Note: the PDK is modified. The flow below ran on IHP SG13G2 with a modified .lib file, in which the cells' delays, pin capacitances and power were randomly rescaled. The results are therefore not those of the original IHP SG13G2. The other PDK files (.lef, .gds, wire RC) are unchanged.

## src/rtl/register_file.sv

```systemverilog
// 2**ADDR_W x DATA_W register file: two combinational read ports and one write port, R0 hardwired to 0.
// Defining REGISTER_FILE_BYPASS_EN forwards write data to same-index reads in the write cycle.
module register_file #(
    parameter int DATA_W = 16,
    parameter int ADDR_W = 4
) (
    input  logic              clk,
    input  logic              rst,
    input  logic [ADDR_W-1:0] SrcReg1,
    input  logic [ADDR_W-1:0] SrcReg2,
    input  logic [ADDR_W-1:0] DstReg,
    input  logic              WriteReg,
    input  logic [DATA_W-1:0] DstData,
    output logic [DATA_W-1:0] SrcData1,
    output logic [DATA_W-1:0] SrcData2
);

    localparam int NREGS = 2 ** ADDR_W;

    logic [DATA_W-1:0] regs_q [NREGS];
    logic [DATA_W-1:0] regs_d [NREGS];
    logic              wr_en;

    assign wr_en = WriteReg && (DstReg != '0);

    always_comb begin
        regs_d = regs_q;
        if (wr_en) begin
            regs_d[DstReg] = DstData;
        end
    end

    always_ff @(posedge clk or posedge rst) begin
        if (rst) begin
            for (int i = 0; i < NREGS; i++) begin
                regs_q[i] <= '0;
            end
        end else begin
            regs_q <= regs_d;
        end
    end

    // Reset and index 0 take priority over both storage and bypass.
    always_comb begin
        SrcData1 = '0;
        SrcData2 = '0;
        if (!rst) begin
            if (SrcReg1 != '0) begin
                SrcData1 = regs_q[SrcReg1];
`ifdef REGISTER_FILE_BYPASS_EN
                if (wr_en && (DstReg == SrcReg1)) begin
                    SrcData1 = DstData;
                end
`endif
            end
            if (SrcReg2 != '0) begin
                SrcData2 = regs_q[SrcReg2];
`ifdef REGISTER_FILE_BYPASS_EN
                if (wr_en && (DstReg == SrcReg2)) begin
                    SrcData2 = DstData;
                end
`endif
            end
        end
    end

endmodule

```

## config.mk

```make
export PLATFORM = ihp-sg13g2
export DESIGN_NAME = register_file
export DESIGN_NICKNAME = d
export VERILOG_FILES = /design/src/rtl/register_file.sv
export SDC_FILE = /design/constraint.sdc
export NUM_CORES = 1
export LEC_CHECK = 0
export ABC_AREA = 1
export BUFFER_PORTS_ARGS = -buffer_cell sg13g2_buf_1
export CAP_MARGIN = 20
export CORE_UTILIZATION = 45
export CTS_CLUSTER_DIAMETER = 100
export DETAILED_ROUTE_END_ITERATION = 10
export GPL_TIMING_DRIVEN = 0
export LIB_FILES = /design/modified/sg13g2_stdcell_typ_1p20V_25C.lib
export PLACE_DENSITY = 0.68
export SYNTH_ARGS = -nofsm -noshare
export SYNTH_HDL_FRONTEND = slang
export SYNTH_SLANG_ARGS = --single-unit
export TNS_END_PERCENT = 1
```

## constraint.sdc

```tcl
create_clock -name clk -period 24.5 [get_ports clk]
set_input_delay 2.45 -clock clk [delete_from_list [all_inputs] [get_ports clk]]
set_output_delay 2.45 -clock clk [all_outputs]
set_load 0.02 [all_outputs]
```

## ihp-sg13g2_excerpts/config.mk

```make
# From ihp-sg13g2/config.mk (excerpt)
# The design's config.mk overrides what is set with ?=.
export DONT_USE_CELLS += \
sg13g2_lgcp_1 \
sg13g2_sighold \
sg13g2_slgcp_1 \
sg13g2_dfrbp_2
export CORE_MARGIN ?= 17.5
export PLACE_DENSITY ?= 0.65
export MIN_ROUTING_LAYER    ?= Metal2
export MAX_ROUTING_LAYER    ?= Metal5
```

## ihp-sg13g2_excerpts/tech.lef

```lef
# From ihp-sg13g2/lef/sg13g2_tech.lef (excerpt)
LAYER Metal1
  TYPE ROUTING ;
  DIRECTION HORIZONTAL ;
  PITCH 0.42 ;
  WIDTH 0.16 ;
END Metal1
LAYER Metal2
  TYPE ROUTING ;
  DIRECTION VERTICAL ;
  PITCH 0.48 ;
  WIDTH 0.20 ;
END Metal2
LAYER Metal3
  TYPE ROUTING ;
  DIRECTION HORIZONTAL ;
  PITCH 0.42 ;
  WIDTH 0.20 ;
END Metal3
LAYER Metal4
  TYPE ROUTING ;
  DIRECTION VERTICAL ;
  PITCH 0.48 ;
  WIDTH 0.20 ;
END Metal4
LAYER Metal5
  TYPE ROUTING ;
  DIRECTION HORIZONTAL ;
  PITCH 0.42 ;
  WIDTH 0.20 ;
END Metal5
# From ihp-sg13g2/lef/sg13g2_stdcell.lef (excerpt)
SITE CoreSite
  CLASS CORE ;
  SIZE 0.48 BY 3.78 ;
END CoreSite
```

## ihp-sg13g2_excerpts/setRC.tcl

```tcl
# From ihp-sg13g2/setRC.tcl (excerpt)
# kohm/um and pF/um, for estimates until the routed wires are extracted.
set_layer_rc -layer Metal2 -resistance 2.53519E-03 -capacitance 1.69121E-04
set_layer_rc -layer Metal3 -resistance 1.54329E-03 -capacitance 1.82832E-04
set_layer_rc -layer Metal4 -resistance 6.31424E-04 -capacitance 1.66454E-04
set_layer_rc -layer Metal5 -resistance 6.84051E-04 -capacitance 8.57431E-05
set_wire_rc -signal -resistance 2.07259E-03 -capacitance 1.73072E-04
set_wire_rc -clock -resistance 2.48603E-03 -capacitance 1.44812E-04
```

## ihp-sg13g2_excerpts/modified/cells.lib

```liberty
/* Modified .lib (not the original IHP SG13G2 values) */
/* Excerpt of the modified library that the flow read. Cells: for some kinds of gate, the type with
   the most instances after synthesis of run 1. Some cells of the worst setup path after synthesis
   of run 1 are included. Some of that path's arcs have their delay table, with only the index
   points near the path's slews and loads. Of an arc's conditions, only those that set its delay on
   the path are kept. Further tables are examples, with their first few index points only.
   Everything else is left out. */
/* /design/modified/sg13g2_stdcell_typ_1p20V_25C.lib (modified) */
library (sg13g2_stdcell_typ_1p20V_25C) {
  delay_model : table_lookup;
  capacitive_load_unit (1,pf);
  leakage_power_unit : "1pW";
  time_unit : "1ns";
  voltage_unit : "1V";
  input_threshold_pct_fall : 50;
  input_threshold_pct_rise : 50;
  nom_voltage : 1.2;
  output_threshold_pct_fall : 50;
  output_threshold_pct_rise : 50;
  slew_lower_threshold_pct_fall : 20;
  slew_lower_threshold_pct_rise : 20;
  slew_upper_threshold_pct_fall : 80;
  slew_upper_threshold_pct_rise : 80;
  power_lut_template (POWER_7x7ds1) {
    variable_1 : input_transition_time;
    variable_2 : total_output_net_capacitance;
  }
  lu_table_template (TIMING_DELAY_7x7ds1) {
    variable_1 : input_net_transition;
    variable_2 : total_output_net_capacitance;
  }
  power_lut_template (passive_POWER_7x1ds1) {
    variable_1 : input_transition_time;
  }
  cell (sg13g2_a21oi_1) {
    area : 9.072;
    cell_leakage_power : 64.1071;
    pin (Y) {
      direction : "output";
      function : "!((A1*A2)+B1)";
      timing () {
        related_pin : "B1";
        timing_sense : negative_unate;
        timing_type : combinational;
        when : "(A1 * !A2)";
        cell_rise (TIMING_DELAY_7x7ds1) {
          index_1 ("0.0186, 0.0966");
          index_2 ("0.001, 0.0234");
          values ( \
            "0.0522171, 0.209901", \
            "0.0843396, 0.25148" \
          );
        }
      }
    }
    pin (A1) {
      direction : "input";
      capacitance : 0.00400851;
    }
    pin (A2) {
      direction : "input";
      capacitance : 0.00405582;
    }
    pin (B1) {
      direction : "input";
      capacitance : 0.00382813;
    }
  }
  cell (sg13g2_and2_1) {
    area : 9.072;
    cell_leakage_power : 50.9157;
    pin (X) {
      direction : "output";
      function : "(A*B)";
      timing () {
        related_pin : "A";
        timing_sense : positive_unate;
        timing_type : combinational;
        cell_rise (TIMING_DELAY_7x7ds1) {
          index_1 ("0.0186, 0.0966");
          index_2 ("0.001, 0.0234");
          values ( \
            "0.0603307, 0.122925", \
            "0.0896234, 0.153103" \
          );
        }
      }
    }
    pin (A) {
      direction : "input";
      capacitance : 0.00353416;
    }
    pin (B) {
      direction : "input";
      capacitance : 0.00352521;
    }
  }
  cell (sg13g2_buf_1) {
    area : 7.2576;
    cell_leakage_power : 60.6744;
    pin (X) {
      direction : "output";
      function : "A";
    }
    pin (A) {
      direction : "input";
      capacitance : 0.00230866;
    }
  }
  cell (sg13g2_buf_4) {
    area : 14.5152;
    pin (X) {
      direction : "output";
      function : "A";
      timing () {
        related_pin : "A";
        timing_sense : positive_unate;
        timing_type : combinational;
        cell_fall (TIMING_DELAY_7x7ds1) {
          index_1 ("0.3294, 0.6408, 1.263");
          index_2 ("0.001, 0.0936");
          values ( \
            "0.170819, 0.248009", \
            "0.220472, 0.30765", \
            "0.278652, 0.381259" \
          );
        }
      }
    }
    pin (A) {
      direction : "input";
      capacitance : 0.00377619;
    }
  }
  cell (sg13g2_buf_8) {
    area : 23.5872;
    pin (X) {
      direction : "output";
      function : "A";
      timing () {
        related_pin : "A";
        timing_sense : positive_unate;
        timing_type : combinational;
        cell_fall (TIMING_DELAY_7x7ds1) {
          index_1 ("0.0186, 0.0966");
          index_2 ("0.001, 0.1872");
          values ( \
            "0.0674537, 0.137585", \
            "0.107212, 0.178638" \
          );
        }
      }
    }
    pin (A) {
      direction : "input";
      capacitance : 0.0087371;
    }
  }
  cell (sg13g2_dfrbpq_1) {
    area : 48.9888;
    cell_leakage_power : 224.627;
    pin (Q) {
      direction : "output";
      function : "IQ";
      timing () {
        related_pin : "CLK";
        timing_sense : non_unate;
        timing_type : rising_edge;
        cell_rise (TIMING_DELAY_7x7ds1) {
          index_1 ("0.0186, 0.0966");
          index_2 ("0.001, 0.0234");
          values ( \
            "0.159438, 0.225987", \
            "0.197761, 0.264896" \
          );
        }
      }
    }
    pin (CLK) {
      direction : "input";
      capacitance : 0.00337901;
      internal_power () {
        rise_power (passive_POWER_7x1ds1) {
          index_1 ("0.0186, 0.0966");
          values ( \
            "0.0079537, 0.00767556" \
          );
        }
      }
    }
    pin (D) {
      direction : "input";
      capacitance : 0.00173194;
    }
    pin (RESET_B) {
      direction : "input";
      capacitance : 0.00620573;
    }
    ff (IQ,IQN) {
      clear : "RESET_B'";
      clocked_on : "CLK";
      next_state : "D";
    }
  }
  cell (sg13g2_inv_1) {
    area : 5.4432;
    cell_leakage_power : 43.4722;
    pin (Y) {
      direction : "output";
      function : "!(A)";
      timing () {
        related_pin : "A";
        timing_sense : negative_unate;
        timing_type : combinational;
        cell_rise (TIMING_DELAY_7x7ds1) {
          index_1 ("0.0186, 0.0966");
          index_2 ("0.18, 0.3");
          values ( \
            "0.756533, 1.24026", \
            "0.82278, 1.30555" \
          );
        }
      }
    }
    pin (A) {
      direction : "input";
      capacitance : 0.00367034;
    }
  }
  cell (sg13g2_nand2_1) {
    area : 7.2576;
    cell_leakage_power : 58.4968;
    pin (Y) {
      direction : "output";
      function : "!(A*B)";
      timing () {
        related_pin : "A";
        timing_sense : negative_unate;
        timing_type : combinational;
        cell_fall (TIMING_DELAY_7x7ds1) {
          index_1 ("0.0186, 0.0966, 0.174");
          index_2 ("0.001, 0.0234, 0.039");
          values ( \
            "0.0382896, 0.15766, 0.238611", \
            "0.0672226, 0.210311, 0.292325", \
            "0.0835313, 0.255521, 0.343141" \
          );
        }
      }
      internal_power () {
        related_pin : "B";
        rise_power (POWER_7x7ds1) {
          index_1 ("0.0186, 0.0966");
          index_2 ("0.001, 0.0234, 0.039");
          values ( \
            "0.00164961, 0.00177438, 0.00175351", \
            "0.0015206, 0.00165926, 0.00166365" \
          );
        }
      }
    }
    pin (A) {
      direction : "input";
      capacitance : 0.00386715;
    }
    pin (B) {
      direction : "input";
      capacitance : 0.00399068;
    }
  }
  cell (sg13g2_nor2_1) {
    area : 7.2576;
    cell_leakage_power : 51.4126;
    pin (Y) {
      direction : "output";
      function : "!(A+B)";
      timing () {
        related_pin : "A";
        timing_sense : negative_unate;
        timing_type : combinational;
        cell_rise (TIMING_DELAY_7x7ds1) {
          index_1 ("0.0186, 0.0966, 0.174");
          index_2 ("0.001, 0.0234, 0.039");
          values ( \
            "0.0696335, 0.287042, 0.436075", \
            "0.108914, 0.338706, 0.488241", \
            "0.130257, 0.383785, 0.535227" \
          );
        }
      }
    }
    pin (A) {
      direction : "input";
      capacitance : 0.00370963;
    }
    pin (B) {
      direction : "input";
      capacitance : 0.00356125;
    }
  }
  cell (sg13g2_o21ai_1) {
    area : 9.072;
    cell_leakage_power : 51.9224;
    pin (Y) {
      direction : "output";
      function : "!((A1+A2)*B1)";
      timing () {
        related_pin : "B1";
        timing_sense : negative_unate;
        timing_type : combinational;
        when : "(!A1 * A2)";
        cell_fall (TIMING_DELAY_7x7ds1) {
          index_1 ("1.263, 2.5074");
          index_2 ("0.001, 0.0234");
          values ( \
            "0.131721, 0.484784", \
            "0.157693, 0.630752" \
          );
        }
      }
      internal_power () {
        related_pin : "B1";
        rise_power (POWER_7x7ds1) {
          index_1 ("0.0186, 0.0966");
          index_2 ("0.001, 0.0234, 0.039");
          values ( \
            "0.00139817, 0.00182217, 0.00181587", \
            "0.00127155, 0.00162731, 0.00165948" \
          );
        }
      }
    }
    pin (A1) {
      direction : "input";
      capacitance : 0.00401214;
    }
    pin (A2) {
      direction : "input";
      capacitance : 0.00397531;
    }
    pin (B1) {
      direction : "input";
      capacitance : 0.00381946;
    }
  }
}
```

The following results are with the modified .lib, not the original.
Use of the excerpt's cells after synthesis of run 1
Instances and area: nand2_1 (count 576, total area 4180.4 sq um); o21ai_1 (count 364, total area 3302.2 sq um); dfrbpq_1 (count 240, total area 11757.3 sq um); a21oi_1 (count 202, total area 1832.5 sq um); inv_1 (count 87, total area 473.6 sq um); buf_1 (count 55, total area 399.2 sq um); and2_1 (count 48, total area 435.5 sq um); buf_4 (count 45, total area 653.2 sq um); nor2_1 (count 16, total area 116.1 sq um); buf_8 (count 4, total area 94.3 sq um); types not in the excerpt (15) (count 226, total area 2240.6 sq um); total (count 1863, total area 25484.8 sq um).

Slew, load and delay along the worst setup path after synthesis of run 1
No wires, ideal clock.

Path kind: input port to output port. Arrival at the input port: 2.4500 ns.

Arcs: inv_1 (pins A to Y, transitions fall to rise, input transition 0.0000 ns, fanout 241, load 1.4962 pF, arc delay 6.0489 ns, output arrival 8.4989 ns); o21ai_1 (pins B1 to Y, transitions rise to fall, input transition 8.7864 ns, fanout 1, load 0.0036 pF, arc delay 0.4147 ns, output arrival 8.9136 ns); buf_4 (pins A to X, transitions fall to fall, input transition 0.7999 ns, fanout 7, load 0.0310 pF, arc delay 0.2649 ns, output arrival 9.1785 ns); buf_8 (pins A to X, transitions fall to fall, input transition 0.0719 ns, fanout 10, load 0.0373 pF, arc delay 0.1085 ns, output arrival 9.2870 ns); a21oi_1 (pins B1 to Y, transitions fall to rise, input transition 0.0333 ns, fanout 1, load 0.0039 pF, arc delay 0.0791 ns, output arrival 9.3661 ns); nand2_1 (pins A to Y, transitions rise to fall, input transition 0.0804 ns, fanout 1, load 0.0037 pF, arc delay 0.0781 ns, output arrival 9.4441 ns); a21oi_1 (pins B1 to Y, transitions fall to rise, input transition 0.0572 ns, fanout 1, load 0.0200 pF, arc delay 0.2058 ns, output arrival 9.6500 ns).

Arrival: 9.6500 ns. Data required time: 22.0500 ns. Setup slack: 12.4000 ns.

The following results are with the modified .lib, not the original.
==> flow_metrics.tcl, run 1 <==
set metrics [dict create \
    status "complete, no violations" \
    path_clk_slew_ns 0.03 \
    fin_nets 2176 \
    post_drt_via_cell_ratio 7.23 \
    drive_gt1_frac 0.0802 \
    skew_ns 0 \
    num_tap_cells 0 \
    clk_path_buf_depth 3 \
    cts_root_buf "buf_8" \
    drt-initial-drc-count 1596 \
    endpoint_kind "primary output" \
    grt_setup_unrepaired "false" \
    fin_crit_sh 0.303 \
    n_fill_cell 3306 \
    yosys_most_used_dff "dfrbpq_1" \
    hold_depth 2 \
    yosysWarnings 1 \
    worst-path-max-fanout 8 \
    post_drt_wl_per_cell_um 40.2 \
    cts_hold_buf 0 \
    max_freq_mhz 135 \
    fin_crit_ns 7.42 \
    fin_ws_ns 17.08 \
    seq_area_mm2 0.0118 \
    wl_metal4_mm 12.5 \
    hold_path_class "register to register" \
    metal3_length_mm 38.2 \
    worstMarginPinSlew_ns 0.662 \
    route.vias.total 15500 \
    worstSkewPairLatency_ns 0.33 \
    p_per_area_mw_per_mm2 33.9 \
    largest_register "regs_q" \
    synth_seq_cells 240 \
    start_kind "input pin" \
    cts_sinks 240 \
    postCtsSetupBuffers 0 \
    gr-total-overflow 0 \
    coreArea_mm2 0.0557 \
    required_ns 22.05 \
    synth_top_area_cell "dfrbpq_1" \
    synth_seq_area_share 0.461 \
    cts_resized 0 \
    hpwl_mm 69.7 \
    cts_tree "built" \
    grt_pass1_wl_mm 120 \
    fin_area_mm2 0.0289 \
    fanout_violations 0 \
    antenna_cells 0 \
    antenna_left 0 \
    combPwrFrac 0.168 \
    wl_metal2_mm 33.6 \
    synth_area_mm2 0.0255 \
    placed_area_mm2 0.0272 \
    synth.most_common_cell "nand2_1" \
    ys_types 25 \
    start_util 0.458 \
    synth_nets 1894 \
    port_buffers 55 \
    track_usage 0.149 \
    p_leak_nw 887 \
    slew_headroom 0.736 \
    antenna_found_initial 0 \
    stdcell_count 2145 \
    dieArea_mm2 0.0745 \
    swShare 0.315 \
    pwr-share-clk 0.303 \
    h-tree-depth 3 \
    hold_viol 0 \
    setup_viol 0 \
    top_regs "regs_q x240" \
    io_pins 63 \
    synthToLayoutAreaGrowth_pct 13.4 \
    gp_congestion 0.656 \
    die_w_um 273 \
    setup-tns-final_ns 0 \
    netlist_top_cells_area "dfrbpq_1 46%, nand2_1 16%, o21ai_1 13%" \
    internal_power_mw 0.670 \
    place_ws_ns 17.23 \
    slew_viol_final 0 \
    power_switching_mw 0.309 \
    seqPwrFrac 0.528 \
    multi_input_area_mm2 0.0116 \
    grt_pass1_vias 14400 \
    crit_type "input pin to primary output" \
    synth_common_cells "576 x nand2_1, 364 x o21ai_1, 240 x dfrbpq_1, 202 x a21oi_1, 87 x inv_1" \
    drc 0 \
    syn_avg_cell_area_um2 13.7 \
    maxCapViolCount 0 \
    peakVddDrop_mv 0.865 \
    synth_top_cell_area_share 0.461 \
    cts_made_buffers 39 \
    rows 62 \
    grt_max_degree 9 \
    wirelength_mm 86.3 \
    dpl.cell_count 2104 \
    critical_path_arrival_ns 4.97 \
    reg2reg_depth 2 \
    die_h_um 273 \
    largest_reg_flops 240 \
    firstDrtPassIters 7 \
    synthCells 1863 \
]
## cells by family (layout without fill, tap and decap cells)
logic type      after synthesis  count (layout)  synth area share
flops                       240             240             0.461
compound gates              579             579             0.208
simple gates                799             799             0.249
buf+inv                     245             527            0.0825
## stage by stage
stage	hold slack, ns	power (mW)	util
4_1_cts	0.330	0.969	0.519
2_1_floorplan	0.303	0.614	-
3_3_place_gp	0.317	0.678	0.465
3_5_place_dp	0.320	0.677	0.489
5_1_grt	0.349	1.01	0.519
6_report	0.332	0.980	0.519
## metal layers
| layer | track usage | part of all wire | vias to the layer above |
|---|---|---|---|
| Metal2 | 0.324 | 0.39 | 7228 |
| Metal5 | 0.00938 | 0.023 | - |
| Metal4 | 0.0345 | 0.15 | 105 |
| Metal1 | - | - | 6895 |
| Metal3 | 0.238 | 0.44 | 1281 |
## cells in the final DEF (no fill, tap or decap), drive strengths merged, types with 8 or more instances in the layout
master  synthesis  layout
and3           19      19
buf           146     428
nand2b         47      47
nor2           22      22
inv            99      99
nor3            8       8
nand2         593     593
nand3          49      49
and2           48      48
nand4          11      11
dfrbpq        240     240
a21oi         203     203
o21ai         364     364
## critical path, stage by stage
cell     delay (ns)
buf_4          0.06
buf_1          0.22
inv_2          0.20
buf_4          0.17
buf_1          0.28
buf_2          0.20
buf_1          0.30
nand2_1        0.14
nand2_1        0.10
a21oi_1        0.13
o21ai_1        0.36
and3_1         0.20
buf_1          0.15
## area by class of cell
cell class	count	area share
plain buffers	146	0.0529
clock buffers	41	0.0576
inverters	99	0.0199
multi-input cells	1378	0.402
flip-flops and latches	240	0.407
repair buffers	241	0.0605
## power groups by stage
stage	Sequential (mW)	Combinational, mW	Clock [mW]
after global routing	0.523	0.178	0.308
after floorplan	0.503	0.110	0
after detailed placement	0.518	0.159	0
after CTS	0.515	0.160	0.294
final	0.518	0.165	0.297
after global placement	0.531	0.147	0
## final timing paths
check                      slack (ns)        start      endpoint
setup / recovery                17.08   SrcReg2[2]  SrcData2[12]
hold / removal                   0.33  regs_q[210]   regs_q[210]
setup reg to reg                23.87  regs_q[227]   regs_q[227]
hold reg to reg                  0.33  regs_q[210]   regs_q[210]
max in group asynchronous       20.54          rst    regs_q[80]
min in group asynchronous        2.90          rst    regs_q[19]
(Power assumes the default switching activity.)
==> inputs of run 2 (changes only) <==
--- a/config.mk
+++ b/config.mk
@@ -5,7 +5,7 @@
 export SDC_FILE = /design/constraint.sdc
 export NUM_CORES = 1
 export LEC_CHECK = 0
-export ABC_AREA = 1
+export ABC_AREA = 0
 export BUFFER_PORTS_ARGS = -buffer_cell sg13g2_buf_1
 export CAP_MARGIN = 20
 export CORE_UTILIZATION = 45
==> constraint.sdc (replaced) <==
create_clock -name clk -period 7.2 [get_ports clk]
set_input_delay 0.72 -clock clk [delete_from_list [all_inputs] [get_ports clk]]
set_output_delay 0.72 -clock clk [all_outputs]
set_load 0.02 [all_outputs]
The following results are with the modified .lib, not the original.
==> flow_metrics.tcl, run 2 <==
set metrics [dict create \
    status "complete, no violations" \
    seqPwrFrac 0.516 \
    max_freq_mhz 197 \
    slew_viol_final 0 \
    route.vias.total 9169 \
    start_util 0.455 \
    firstDrtPassIters 4 \
    fin_crit_sh 0.704 \
    hold_ws_ns 0.419 \
    total_power_mw 3.39 \
    setup_viol 0 \
    drt-initial-drc-count 667 \
    gp_congestion 0.455 \
    combPwrFrac 0.190 \
    fin_crit_ns 5.07 \
    final_cell_mix "305 x mux2_1, 240 x dfrbpq_1, 202 x buf_1, 87 x mux4_1, 53 x buf_16" \
    grt_pass1_vias 9689 \
    die_w_um 272 \
    synth_seq_cells 240 \
    synth_nets 1003 \
    post_drt_wl_per_cell_um 50.5 \
    gr-total-overflow 0 \
    h-tree-depth 3 \
    crit_type "input pin to primary output" \
    grt_setup_unrepaired "false" \
    required_ns 6.48 \
    hold_viol 0 \
    n_fill_cell 2889 \
    antenna_cells 0 \
    final_common_cell "mux2_1" \
    drive_gt1_frac 0.129 \
    maxCapViolCount 0 \
    die_h_um 272 \
    post_drt_via_cell_ratio 7.82 \
    place_ws_ns 2.15 \
    peakVddDrop_mv 1.87 \
    cts_resized 0 \
    track_usage 0.105 \
    cts_root_buf "buf_8" \
    dieArea_mm2 0.0738 \
    critical_path_arrival_ns 4.35 \
    grt_max_degree 9 \
    slew_headroom 0.723 \
    top_regs "regs_q x240" \
    cts_tree "built" \
    synth_top_area_cell "dfrbpq_1" \
    cts_hold_buf 0 \
    yosys_most_used_dff "dfrbpq_1" \
    wirelength_mm 59.3 \
    synth_common_cells "305 x mux2_1, 240 x dfrbpq_1, 87 x mux4_1, 42 x buf_1, 40 x nor2_1" \
    postCtsSetupBuffers 0 \
    endpoint_kind "primary output" \
    path_clk_slew_ns 0.03 \
    pwr-share-clk 0.294 \
    port_buffers 40 \
    start_kind "input pin" \
    p_leak_nw 936 \
    synth_top_cell_area_share 0.466 \
    hpwl_mm 47.1 \
    yosysWarnings 1 \
    antenna_found_initial 0 \
    hold_path_class "register to register" \
    fanout_violations 0 \
    worstSkewPairLatency_ns 0.32 \
    rows 62 \
    internal_power_mw 2.50 \
    worst-path-max-fanout 8 \
    drc 0 \
    netlist_top_cells_area "dfrbpq_1 47%, mux2_1 22%, mux4_1 13%" \
    ys_types 30 \
    synthCells 972 \
    fin_ws_ns 2.13 \
    largest_reg_flops 240 \
    synth.most_common_cell "mux2_1" \
    num_tap_cells 0 \
    fin_util 0.506 \
    fin_nets 1204 \
    synth_seq_area_share 0.466 \
    skew_ns 0 \
    coreArea_mm2 0.0553 \
    largest_register "regs_q" \
    power_switching_mw 0.886 \
    clk_path_buf_depth 3 \
    grt_pass1_wl_mm 83.7 \
    swShare 0.261 \
    cts_made_buffers 39 \
    synthToLayoutAreaGrowth_pct 11.2 \
    io_pins 63 \
    cts_sinks 240 \
    worstMarginPinSlew_ns 0.695 \
    antenna_left 0 \
    p_per_area_mw_per_mm2 121 \
    synth_area_mm2 0.0252 \
    syn_avg_cell_area_um2 25.9 \
]
## run 2: power by group through the flow
stage	clock network, mW	registers [mW]	logic, mW
floorplan	0	1.72	0.493
global placement	0	1.77	0.604
detailed placement	0	1.75	0.634
CTS	0.992	1.75	0.637
global route	1.04	1.78	0.684
finish	0.997	1.75	0.642
## run 2: worst max-delay path, cell delays in order
cell	delay, ns
buf_8	0.06
buf_16	0.07
buf_1	0.42
buf_16	0.21
buf_1	0.41
buf_8	0.21
buf_1	0.42
buf_8	0.21
buf_1	0.30
buf_2	0.19
buf_1	0.24
a221oi_1	0.22
nor4_2	0.42
buf_1	0.23
## run 2: layout make-up
class	count	area [µm²]	area share
plain buffers	120	2220	0.0793
clock buffers	41	1660	0.0594
inverters	4	27.2	0.000971
multi-input cells	608	11200	0.400
flip-flops and latches	240	11800	0.419
repair buffers	160	1160	0.0414
## run 2: path summary, 6_finish.rpt
path | start | slack [ns] | to | cells past startpoint
setup / recovery | SrcReg2[2] | 2.13 | SrcData2[7] | 14
hold / removal | regs_q[77] | 0.42 | regs_q[77] | 1
setup reg to reg | regs_q[19] | 6.64 | regs_q[19] | 1
hold reg to reg | regs_q[77] | 0.42 | regs_q[77] | 1
max in group asynchronous | rst | 5.12 | regs_q[114] | 7
min in group asynchronous | rst | 1.21 | regs_q[217] | 5
## run 2: logic make-up (layout without fill, tap and decap cells)
kind of cell,Yosys count,in the layout,share of synthesized area
AOI/OAI and AO/OA,61,61,0.0299
and+or+nand+nor,155,155,0.0633
muxes,392,392,0.351
buffers and inverters,124,325,0.0892
DFF,240,240,0.466
## run 2: metal layers
layer	routed length [µm]	global-route usage	vias up
Metal1	-	-	4339
Metal2	29100	0.245	4565
Metal3	28100	0.179	259
Metal4	2060	0.00163	6
Metal5	35	0	-
## run 2: through the flow
| stage | setup TNS [ns] | std cells | cell area (µm²) |
|---|---|---|---|
| CTS | 0 | 1173 | 28000 |
| detailed placement | 0 | 1132 | 26400 |
| finish | 0 | 1173 | 28000 |
| global route | 0 | 1173 | 28000 |
| floorplan | 0 | 972 | 25200 |
| global placement | -5.28 | 1012 | 25500 |
==> inputs of run 3 (changes only) <==
--- a/config.mk
+++ b/config.mk
@@ -5,7 +5,7 @@
 export SDC_FILE = /design/constraint.sdc
 export NUM_CORES = 1
 export LEC_CHECK = 0
-export ABC_AREA = 0
+export ABC_AREA = 1
 export BUFFER_PORTS_ARGS = -buffer_cell sg13g2_buf_1
 export CAP_MARGIN = 20
 export CORE_UTILIZATION = 45
@@ -13,7 +13,7 @@
 export DETAILED_ROUTE_END_ITERATION = 10
 export GPL_TIMING_DRIVEN = 0
 export LIB_FILES = /design/modified/sg13g2_stdcell_typ_1p20V_25C.lib
-export PLACE_DENSITY = 0.68
+export PLACE_DENSITY = 0.7
 export SYNTH_ARGS = -nofsm -noshare
 export SYNTH_HDL_FRONTEND = slang
 export SYNTH_SLANG_ARGS = --single-unit
==> constraint.sdc (replaced) <==
create_clock -name clk -period 4.2 [get_ports clk]
set_input_delay 0.42 -clock clk [delete_from_list [all_inputs] [get_ports clk]]
set_output_delay 0.42 -clock clk [all_outputs]
set_load 0.02 [all_outputs]
The following results are with the modified .lib, not the original.
==> flow_metrics.tcl, run 3 (synthesis results as in run 1) <==
set metrics [dict create \
    status "complete, no violations" \
    p_per_area_mw_per_mm2 197 \
    synthToLayoutAreaGrowth_pct 13.4 \
    grt_pass1_vias 14500 \
    largest_reg_flops 240 \
    slew_headroom 0.732 \
    fin_util 0.519 \
    cpMostUsedCell "buf_1" \
    clk_path_buf_depth 3 \
    antenna_found_initial 0 \
    track_usage 0.148 \
    drt-initial-drc-count 1653 \
    required_ns 3.78 \
    fanout_violations 0 \
    gr-total-overflow 0 \
    wl_metal2_mm 33.0 \
    cp_slowest_cell "o21ai_1" \
    die_w_um 273 \
    final_common_cell "nand2_1" \
    dieArea_mm2 0.0745 \
    start_kind "input pin" \
    placed_area_mm2 0.0272 \
    critPathTopFamily "buffers and inverters" \
    worstSkewPairLatency_ns 0.32 \
    cts_hold_buf 0 \
    critical_path_arrival_ns 2.91 \
    gp_congestion 0.635 \
    postCtsSetupBuffers 0 \
    largest_register "regs_q" \
    cts_root_buf "buf_8" \
    fin_crit_sh 0.792 \
    start_util 0.458 \
    wl_metal4_mm 12.7 \
    final_cell_mix "576 x nand2_1, 364 x o21ai_1, 294 x buf_1, 240 x dfrbpq_1, 202 x a21oi_1" \
    wirelength_mm 86.0 \
    cts_tree "built" \
    place_ws_ns 1.07 \
    metal3_length_mm 38.7 \
    max_freq_mhz 300 \
    cp_cell_sequence "buf_4, buf_1, inv_2, buf_4, buf_1, buf_2, buf_1, nand2_1, nand3_1, nand2_1, o21ai_1, and3_1, buf_1" \
    post_drt_wl_per_cell_um 40.1 \
    path_clk_slew_ns 0.03 \
    cp_num_buf_inv 8 \
    peakVddDrop_mv 7.25 \
    grt_max_degree 9 \
    endpoint_kind "primary output" \
    rows 62 \
    fin_crit_ns 3.33 \
    firstDrtPassIters 5 \
    antenna_left 0 \
    p_leak_nw 891 \
    cts_sinks 240 \
    num_tap_cells 0 \
    grt_pass1_wl_mm 120 \
    top_regs "regs_q x240" \
    slew_viol_final 0 \
    stdcell_count 2143 \
    fin_nets 2174 \
    cts_resized 0 \
    port_buffers 55 \
    skew_ns 0 \
    drc 0 \
    hold_viol 0 \
    worst-path-max-fanout 8 \
    io_pins 63 \
    antenna_cells 0 \
    post_drt_via_cell_ratio 7.22 \
    drive_gt1_frac 0.0807 \
    maxUsedRoutingLayer "Metal5" \
    fin_area_mm2 0.0289 \
    coreArea_mm2 0.0557 \
    h-tree-depth 3 \
    crit_type "input pin to primary output" \
    fin_ws_ns 0.872 \
    route.vias.total 15500 \
    worstMarginPinSlew_ns 0.673 \
    die_h_um 273 \
    grt_setup_unrepaired "false" \
    setup_viol 0 \
    slowest_delay_ns 0.39 \
    cts_made_buffers 39 \
    maxCapViolCount 0 \
    dpl.cell_count 2102 \
    hold_path_class "register to register" \
    hpwl_mm 69.1 \
]
-- run 3: cell count changes in the layout (fill, tap and decap cells not counted), sizes merged, moves of 19 or more --
cell / change
a21oi: +196
mux4: -87
inv: +95
and2: +48
nand2: +578
o21ai: +350
nand3: +44
a221oi: -32
buf: +105
and3: +19
nand2b: +25
mux2: -305
-- run 3: routing by layer --
metal | vias to the layer above | global-route usage
Metal1 | 6888 | -
Metal2 | 7085 | 0.322
Metal3 | 1379 | 0.243
Metal4 | 124 | 0.0326
Metal5 | - | 0.00602
-- run 3: worst reg2reg max path, stage delays in order, from the launching register on --
cell	delay, ns
dfrbpq_1	0.25
nand2_1	0.13
o21ai_1	0.07
-- run 3: path summary, 6_finish.rpt --
kind,cells after the start,start,end,slack [ns]
hold reg to reg,2,regs_q[82],regs_q[82],0.34
setup reg to reg,2,regs_q[66],regs_q[66],3.60
hold / removal,2,regs_q[82],regs_q[82],0.34
setup / recovery,13,SrcReg2[2],SrcData2[8],0.87
min in group asynchronous,4,rst,regs_q[203],0.84
max in group asynchronous,7,rst,regs_q[106],2.27
-- run 3: power by group --
group / total [mW] / internal (mW) / switching [mW]
Clock: 1.72 / 0.960 / 0.760
Sequential: 3.02 / 2.66 / 0.357
Combinational: 0.963 / 0.288 / 0.675
Total: 5.70 / 3.91 / 1.79
-- run 3: metrics by stage --
stage	setup TNS [ns]	total power, mW	hold slack [ns]
after floorplan	0	3.53	0.303
after global placement	-0.931	3.88	0.321
after detailed placement	0	3.94	0.324
after CTS	0	5.64	0.339
after global routing	0	5.88	0.362
final	0	5.70	0.339
-- run 3: layout make-up --
type | count | area, µm²
buffer | 146 | 1530
clock buffer | 41 | 1660
fill | 3286 | 26800
inverter | 99 | 581
multi-input combinational | 1378 | 11600
sequential | 240 | 11800
timing repair buffer | 239 | 1730
